<file path="config.mk">
export PLATFORM = asap7
export DESIGN_NAME = d_fetch_queue
export DESIGN_NICKNAME = d
export VERILOG_FILES = /design/src/rtl/d_fetch_queue.sv
export SDC_FILE = /design/constraint.sdc
export NUM_CORES = 1
export LEC_CHECK = 0
export BUFFER_PORTS_ARGS = -buffer_cell BUFx2_ASAP7_75t_R
export CORE_UTILIZATION = 55
export CORNER = BC
export CTS_BUF_LIST = BUFx4_ASAP7_75t_R BUFx8_ASAP7_75t_R
export DETAILED_ROUTE_END_ITERATION = 16
export GPL_TIMING_DRIVEN = 0
export PLACE_DENSITY = 0.76
export SLEW_MARGIN = 20
export SYNTH_ARGS = -nofsm -noshare
export SYNTH_HDL_FRONTEND = slang
export SYNTH_SLANG_ARGS = --single-unit
</file>
<file path="constraint.sdc">
# times in ps, capacitances in fF
create_clock -name clk -period 300 [get_ports clk]
set_clock_uncertainty 15 [all_clocks]
set_input_delay 75 -clock clk [delete_from_list [all_inputs] [get_ports clk]]
set_output_delay 75 -clock clk [all_outputs]
set_load 0.5 [all_outputs]
</file>
<file path="src/rtl/d_fetch_queue.sv">
// Decode-side fetch queue: buffers {pc, instr} pairs from the IFU and hands them to decode
// over a valid/ready handshake, back-pressuring the IFU PC and discarding entries on flush.
module d_fetch_queue #(
  parameter int DEPTH = 4,
  parameter int AW    = 2
) (
  input  logic          clk,
  input  logic          reset,
  input  logic [31:0]   f_instr,
  input  logic [31:0]   f_pc,
  output logic          f_we,
  input  logic          flush,
  output logic [31:0]   d_instr,
  output logic [31:0]   d_pc,
  output logic          d_valid,
  input  logic          d_ready,
  output logic [AW:0]   count
);

  logic [63:0]   mem [DEPTH];
  logic [AW-1:0] rd_ptr;
  logic [AW-1:0] wr_ptr;
  logic          full;
  logic          push;
  logic          pop;

  // f_we depends only on registered count and flush, never on d_ready
  assign full    = (count == (AW+1)'(DEPTH));
  assign f_we    = ~reset & (flush | ~full);
  assign push    = f_we & ~flush;
  assign d_valid = (count != '0);
  assign pop     = d_valid & d_ready & ~flush;

  assign d_pc    = d_valid ? mem[rd_ptr][63:32] : 32'h0;
  assign d_instr = d_valid ? mem[rd_ptr][31:0]  : 32'h0;

  always_ff @(posedge clk) begin
    if (reset) begin
      rd_ptr <= '0;
      wr_ptr <= '0;
      count  <= '0;
    end else if (flush) begin
      rd_ptr <= '0;
      wr_ptr <= '0;
      count  <= '0;
    end else begin
      if (push) wr_ptr <= wr_ptr + 1'b1;
      if (pop)  rd_ptr <= rd_ptr + 1'b1;
      case ({push, pop})
        2'b10:   count <= count + 1'b1;
        2'b01:   count <= count - 1'b1;
        default: count <= count;
      endcase
    end
  end

  // Storage is not reset; outputs are gated by d_valid instead
  always_ff @(posedge clk) begin
    if (push) mem[wr_ptr] <= {f_pc, f_instr};
  end

endmodule

</file>
* Word-level counts from Yosys, hierarchy flattened
Memories as Yosys holds them, arrays and structs flattened. A register that Yosys moved wholly into a read port is not among the register bits. Index checks and enable logic that the tools add are counted.
Word-level totals: register bits after elaboration 7, RAM bits 256, input bits 68, output and inout bits 69, word-level logic and storage cells 29, memories 1
Memory list:
- mem | depth 4, bits a word 64, rd ports 1, clocked after memory_dff 1, write ports 1, line 20 | logic [63:0] mem [DEPTH];
Cells by class: add/subtract/negate cells 4, equal/unequal tests 3, multiplexer cells 7, bitwise logic cells 8, reductions and logical operators 3
Operators by type and width (number):
- 2-to-1 mux 32 bit | 2
- one-hot mux 3 bit (2 select lines) | 1
- adder 2 x 1 -> 2 bit (second input constant) | 2
- AND 1 bit | 4
- 2-to-1 mux 2 bit | 2
- adder 3 x 1 -> 3 bit (second input constant) | 1
- equality test 3 bit (second input constant) | 1
- NOT 1 bit | 3
- nonzero test 3 bit | 1
- subtractor 3 x 1 -> 3 bit (second input constant) | 1
- equality test 2 x 1 -> 1 bit (second input constant) | 1
- equality test 2 bit (second input constant) | 1
- 2-to-1 mux 1 bit | 2
- nonzero test 2 bit | 1
- OR reduction 2 bit | 1
- bitwise OR 1 bit | 1

* Logic depth before layout (Yosys ltp)
Gate-level depths: netlist (run 1).
depth after elaboration 7, mapped depth 7, mapped depth without buffers 4

* Worst setup path after synthesis (run 1)
Ideal clock, no wire load.
path kind register -> output, start register (tool-made name), end output port d_instr[0], arrival time 148.3 ps, data required time 210.0 ps, path slack 61.7 ps, cell stages (with the launch flop) 7, path buffers 3, path through DFFHQNx1 BUFx2 BUFx2 BUFx2 NAND2x1 OA211x2 OA21x2
RTL lines:
- end: declaration | line 13 | output logic [31:0] d_instr,

==> metrics.txt, run 1 <==
IO Port Bufs 134; total gr overflow 0; critical path data required time 210 ps; drt drc 0; Post-Syn Area 176 um2; kind of critical path register to output pin; xor/xnor share of the synthesized area 0.00182; adder-cell share of the synthesized area 0; Post-DP Area about 190 um2; critical hold path startpoint flush; layout cell share with drive strength beyond 1 0.398; Synth cell types 27; Compound-Gate Fraction of Synth Area 0.262; peak fanout along the critical path 10; min cycle time layout approximately 330 ps; Placer Congestion between 0.5 and 0.6; NumNets Final roughly 1700; Tcrit/Tclk final 1.09; syn avg cell area 0.127 um2; # rows 66; Peak supply drop between 4 and 5 mV; gr usage total 0.115; Setup WS post-layout -26.5 ps; reg2reg path depth 8; fmax 3.06 GHz; FF-to-FF Start count[0]; max-slew violations 0; most used cell, CP BUFx12f; Synth warnings 1; largest family of logic cells by synthesized area compound AO/OA/AOI/OAI gates; Net Count, Synth approximately 1500; largest net degree at the start of global routing 16; RSZ-0062 raised after global routing yes; Gate power share 0.190; drt via density between 7 and 8; post-DR wirelength/cell roughly 2.2 um; I/O pin count between 100 and 150; Seq pwr share 0.493; first-pass GRT wire length ~5900 um; critical path's largest stage delay 39 ps; clock power share 0.317; Detailed Routing Iterations Pass 1 4; clk root buf BUFx4; Cell Chain, Critical Path BUFx6f > BUFx12f > BUFx12f > NAND2x1 > OA211x2 > OA21x2 > BUFx3; Setup violations, final 64; worst slew pin tran between 40 and 50 ps; Worst setup EP type output pin; Post-Syn Instances approximately 1400; TritonCTS clock tree built; failing checks setup timing; die height 19.9 um; WHS Path Cells 3; worst r2r dst mem[1][15]; internal power 0.00274 W; Die ar. just under 400 um2; Worst Hold Class input pin to register; initial DRC count 225; Fin. Hold Viols 0; sequential area share after synthesis 0.438; H-tree depth 1; Net Switching ~0.00087 W; Clk pin slew, worst setup/hold paths approximately 14 ps; Num Clock Sinks between 200 and 300; insertion delay to the later sink of the worst-skew pair around 76 ps; largest cells by area after synthesis DFFHQNx1 44%, AO21x1 9.9%, NOR2x1 9.7%, OA211x2 8.8%, NAND2x1 6.4%; Power Density roughly 17000 nW/um2; cell taking the most area after synthesis DFFHQNx1; Max clock buf depth 3; register-to-register setup slack slightly below 90 ps; number of synthesized register bits 265; startpoint types register; relative slew slack 0.854; crit path DAT ~240 ps; worst hold endpoint wr_ptr[1]; simple-gate share of the synthesized area 0.203; Layout Area Growth over Synthesis 18.2%; Initial Util 0.554; status complete, but fails checks; slowest CP cell DFFHQNx1; PnR Total Power between 0.003 and 0.004 W; DRT Wirelength 3850 um; CTS Buf Count 30; Switching Share 0.241; Post-DP HPWL roughly 2600 um; MaxCap Viol Count 0; final instance area 209 um2; area share of the largest cell type after synthesis 0.438; number of global-route vias before repair 11700; diode count 0; core area ~320 um2; DIE WIDTH 19.9 um; via count roughly 13000; final antenna-violating net count 0; cell leakage power around 140 nW
==> critical path, delay by kind of cell, from the launching register on <==
kind | cells | cell delay (ps)
AOI/OAI and AO/OA | 2 | 43
and+or+nand+nor | 1 | 6
DFF | 1 | 39
buffers and inverters | 4 | 65
==> layout by cell type (no fill, tap or decap) <==
cell        n
AO21x2     60
NOR2x2      2
INVx2       1
BUFx6f     18
AO21x1    200
OR4x1       1
OR3x1       2
AOI21x1     3
BUFx2     201
BUFx3      76
AND4x2      1
XNOR2x2     1
BUFx12f    22
XOR2x2      1
DFFHQNx1  265
NOR2x1    194
OR4x2       1
INVx1     135
NAND2x1   126
BUFx8      36
OA211x2   133
AND2x2      4
NAND3x2     1
BUFx4      17
INVx4       1
AND3x1     66
OA21x2     66
NOR3x1      1
NAND2x2     5
BUFx4f      9
OR3x2       1
==> stage by stage <==
step / hold WS, ps / util / cells / setup WS (ps) / TNS (ps)
floorplan: 23.9 / - / 1386 / 61.7 / 0
global placement: 25.6 / 0.597 / 1652 / 31.8 / 0
detailed placement: 26.6 / 0.597 / 1652 / 31.3 / 0
CTS: 0.0709 / 0.647 / 1757 / -24.9 / -1496
global route: 6.68 / 0.655 / 1782 / -34.5 / -2062
finish: 10.6 / 0.655 / 1782 / -26.5 / -1508
==> registers in the layout, indices dropped and copies added (netlist names), named ones only <==
name	cells
mem	256
wr_ptr	2
count	3
rd_ptr	2
==> routing by layer <==
metal	GRT usage	wire length, um	share of wire
M4	0.0257	426	0.11
M2	0.283	1510	0.39
M3	0.226	1790	0.46
M6	0	0	0
M5	0.0232	129	0.033
M7	0	0	0
==> what timing repair did <==
| item | CTS | global route |
|---|---|---|
| endpoints found under the setup margin | 65 | 65 |
| gates cloned | 3 | 4 |
| endpoints found under the hold margin | 128 | 43 |
| resized for setup | 118 | 26 |
| setup buffers | 0 | 4 |
| hold buffers | 48 | 17 |
| pin swaps | 0 | 3 |
==> power groups by stage <==
stage / logic [W] / clock network [W] / registers (W)
after floorplan: 0.000544 / 0 / 0.00181
final: 0.000686 / 0.00114 / 0.00178
after detailed placement: 0.000650 / 0 / 0.00181
after global routing: 0.000718 / 0.00119 / 0.00178
after CTS: 0.000676 / 0.00115 / 0.00178
after global placement: 0.000645 / 0 / 0.00181
==> kinds of logic after synthesis <==
| family | after synthesis |
|---|---|
| buf+inv | 252 |
| simple gates | 405 |
| xor+xnor | 2 |
| compound gates | 462 |
| flops | 265 |
==> synth_stat cells <==
| cell | number |
|---|---|
| AND2x2 | 4 |
| AND3x1 | 66 |
| AND4x2 | 1 |
| AO21x1 | 200 |
| AO21x2 | 60 |
| AOI21x1 | 3 |
| BUFx12f | 7 |
| BUFx2 | 69 |
| BUFx3 | 28 |
| BUFx4f | 6 |
| BUFx6f | 6 |
| DFFHQNx1 | 265 |
| INVx1 | 136 |
| NAND2x1 | 129 |
| NAND2x2 | 2 |
| NAND3x1 | 1 |
| NOR2x1 | 195 |
| NOR2x2 | 1 |
| NOR3x1 | 1 |
| OA211x2 | 133 |
| OA21x2 | 66 |
| OR3x1 | 2 |
| OR3x2 | 1 |
| OR4x1 | 1 |
| OR4x2 | 1 |
| XNOR2x2 | 1 |
| XOR2x2 | 1 |
==> how the worst max path moves through the flow <==
| stage | end | slack, ps | startpoint |
|---|---|---|---|
| 2_1_floorplan | d_instr[0] | 62 | register |
| 3_3_place_gp | d_instr[27] | 32 | register |
| 3_5_place_dp | d_instr[25] | 31 | register |
| 4_1_cts | d_instr[7] | -25 | register |
| 5_1_grt | d_pc[19] | -35 | register |
| 6_report | d_instr[8] | -26 | register |
==> final cells by class <==
class,instances,area (um2)
clock buffers,53,8.03
repair buffers,210,16.4
fillers,1667,110
inverters,136,5.96
flip-flops and latches,265,77.3
clock inverters,1,0.0875
multi-input cells,869,82.7
plain buffers,116,14.3
well taps,132,3.85
(Power assumes the default switching activity.)
==> run 2, diff against run 1 <==
CORE_ASPECT_RATIO = 0.7   (was default)
PLACE_DENSITY = 0.74   (was 0.76)
==> run 2 against run 1 <==
Via count down 0.56%. The run still ends with setup timing unresolved. Non-clock buffer count is 64 lower. Largest power group unchanged. Worst hold slack better by 1.2 ps. Utilization fell by 1.7 points. Sequential cell count did not move. Critical path depth stayed put. Critical path type unchanged. Sequential share of layout area increased by 1.1 points. Fmax increased by 4.2%. Routed wire length is 1.1% higher. Setup slack better by 13 ps.
==> metrics.txt, run 2 (same netlist as run 1, synthesis figures left out) <==
Post-DP HPWL 2620 um (+2.5%); Net Switching 0.000861 W (-0.76%); gr usage total 0.115 (+0.000681); status complete, but fails checks; layout cell share with drive strength beyond 1 0.368 (-0.0302); peak fanout along the critical path 10 (unchanged); NumNets Final 1631 (-3.8%); diode count 0 (unchanged); Num Clock Sinks 265 (unchanged); crit path DAT 223 ps (-13 ps); cell family contributing the most delay on the critical path buffers and inverters; max-slew violations 0 (unchanged); leading cell types in the layout, fill and taps excluded 265 x DFFHQNx1, 200 x AO21x1, 195 x NOR2x1; largest net degree at the start of global routing 14 (-2); drt drc 0 (unchanged); Layout Area Growth over Synthesis 14.8%; Peak supply drop 6.31 mV (+49%); initial DRC count 262 (+16%); fill count 1685 (+1.1%); Setup violations, final 64 (unchanged); IO Port Bufs 134 (unchanged); slowest CP cell DFFHQNx1; TritonCTS clock tree built; critical path data required time 210 ps (about the same); via count 12800 (-0.56%); cell leakage power 143 nW (-1.5%); Tcrit/Tclk final 1.04 (-0.0437); # rows 55 (-17%); Initial Util 0.556 (+0.00168); MaxCap Viol Count 0 (unchanged); drt via density 7.59 (+4.9%); clock power share 0.305 (-0.012); CTS Buf Count 29 (-3.3%); Detailed Routing Iterations Pass 1 4 (unchanged); reg2reg path depth 6 (-2); final antenna-violating net count 0 (unchanged); Die ar. 398 um2 (+0.29%); fmax 3.19 GHz (+4.2%); Power Density 17300 nW/um2 (+0.26%); Cell Chain, Critical Path BUFx6f > BUFx12f > BUFx12f > NAND2x1 > OA211x2 > OA21x2 > BUFx2; relative slew slack 0.863 (+0.00887); I/O pin count 137 (unchanged); clk root buf BUFx8; RSZ-0062 raised after global routing yes; final std cells w/o fill 1689 (-5.2%); Max clock buf depth 3 (unchanged); internal power 0.00265 W (-3.3%); kind of critical path register to output pin; insertion delay to the later sink of the worst-skew pair 63 ps (-13 ps); Gate power share 0.189 (about the same); DRT Wirelength 3900 um (+1.1%); critical path's largest stage delay 39 ps (about the same); Clk pin slew, worst setup/hold paths 13 ps (about the same); Setup WS post-layout -13.3 ps (+13.1 ps); number of global-route vias before repair 11400 (-3.1%); leading cell type in the layout, fill and taps excluded DFFHQNx1; Crit path depth 7 (unchanged); core area 318 um2 (-0.30%); register area 77.3 um2 (unchanged); fin util 0.638 (-0.0172); most used cell, CP BUFx12f; setup_tns -690 ps (+818 ps); Largest Register mem; die height 17.0 um (-15%); worst slew pin tran 43.9 ps (-2.84 ps); Placer Congestion 0.550 (+0.57%); CP Buf/Inv Count 4 (unchanged); area of the multi-input gates 82.4 um2 (-0.44%); placed insts 1630 (-1.3%); first-pass GRT wire length 5930 um (+1.1%); startpoint types register; post-DR wirelength/cell 2.31 um (+6.7%); H-tree depth 1 (unchanged); biggest regs mem: 256 flops, count: 3 flops; Worst Hold Class input pin to register; min cycle time layout 313 ps (-13.1 ps); Worst setup EP type output pin; Fin. Hold Viols 0 (unchanged); total gr overflow 0 (unchanged); Seq pwr share 0.506 (+0.013); failing checks setup timing; DIE WIDTH 23.4 um (+18%); WHS Path Cells 2 (-1); max reg flops 256 (unchanged); Switching Share 0.245 (+0.00470)
[run 2: final cells by class]
class                           count  area share
Tap cell                          110      0.0158
Clock buffer                       44      0.0351
Sequential cell                   265       0.381
Timing Repair Buffer              146      0.0606
Inverter                          136      0.0294
Buffer                            116      0.0700
Multi-Input combinational cell    869       0.407
Clock inverter                      3     0.00108
[run 2: what timing repair did]
action | 4_1_cts | 5_1_grt
pin swaps | 2 | 5
endpoints found under the hold margin | 0 | 0
gates cloned | 3 | 8
setup buffers | 1 | 0
setup endpoints to repair | 65 | 64
hold buffers | 0 | 0
resized for setup | 115 | 26
[run 2: metal layers]
layer  global-route usage  wire length (um)  vias up
M1                      -                 -     4946
M2                  0.304              1660     6867
M3                  0.206              1640      875
M4                 0.0275               450      132
M5                 0.0284               151        0
M6                      0                 0        0
M7                      0                 0        -
[run 2: power groups by stage]
| stage | registers (W) | logic, W | clock network [W] |
|---|---|---|---|
| 2_1_floorplan | 0.00181 | 0.000544 | 0 |
| 3_3_place_gp | 0.00181 | 0.000647 | 0 |
| 3_5_place_dp | 0.00181 | 0.000651 | 0 |
| 4_1_cts | 0.00178 | 0.000661 | 0.00108 |
| 5_1_grt | 0.00178 | 0.000696 | 0.00112 |
| 6_report | 0.00177 | 0.000664 | 0.00107 |
[run 2: metrics by stage]
| step | power [W] | cell area [um2] | setup WS (ps) | hold WS, ps |
|---|---|---|---|---|
| after floorplan | 0.00235 | 176 | 61.7 | 23.9 |
| after global placement | 0.00246 | 189 | 30.3 | 25.8 |
| after detailed placement | 0.00247 | 189 | 30.2 | 26.7 |
| after CTS | 0.00351 | 201 | -13.7 | 8.28 |
| after global routing | 0.00360 | 203 | -21.4 | 8.13 |
| final | 0.00351 | 203 | -13.3 | 11.8 |
[run 2: final timing paths]
| kind | from | to | slack, ps |
|---|---|---|---|
| min | f_instr[9] | mem[1][9] | 12 |
| max reg2reg | wr_ptr[0] | mem[0][53] | 102 |
| min reg2reg | wr_ptr[1] | wr_ptr[1] | 27 |
| max | register | d_instr[22] | -13 |
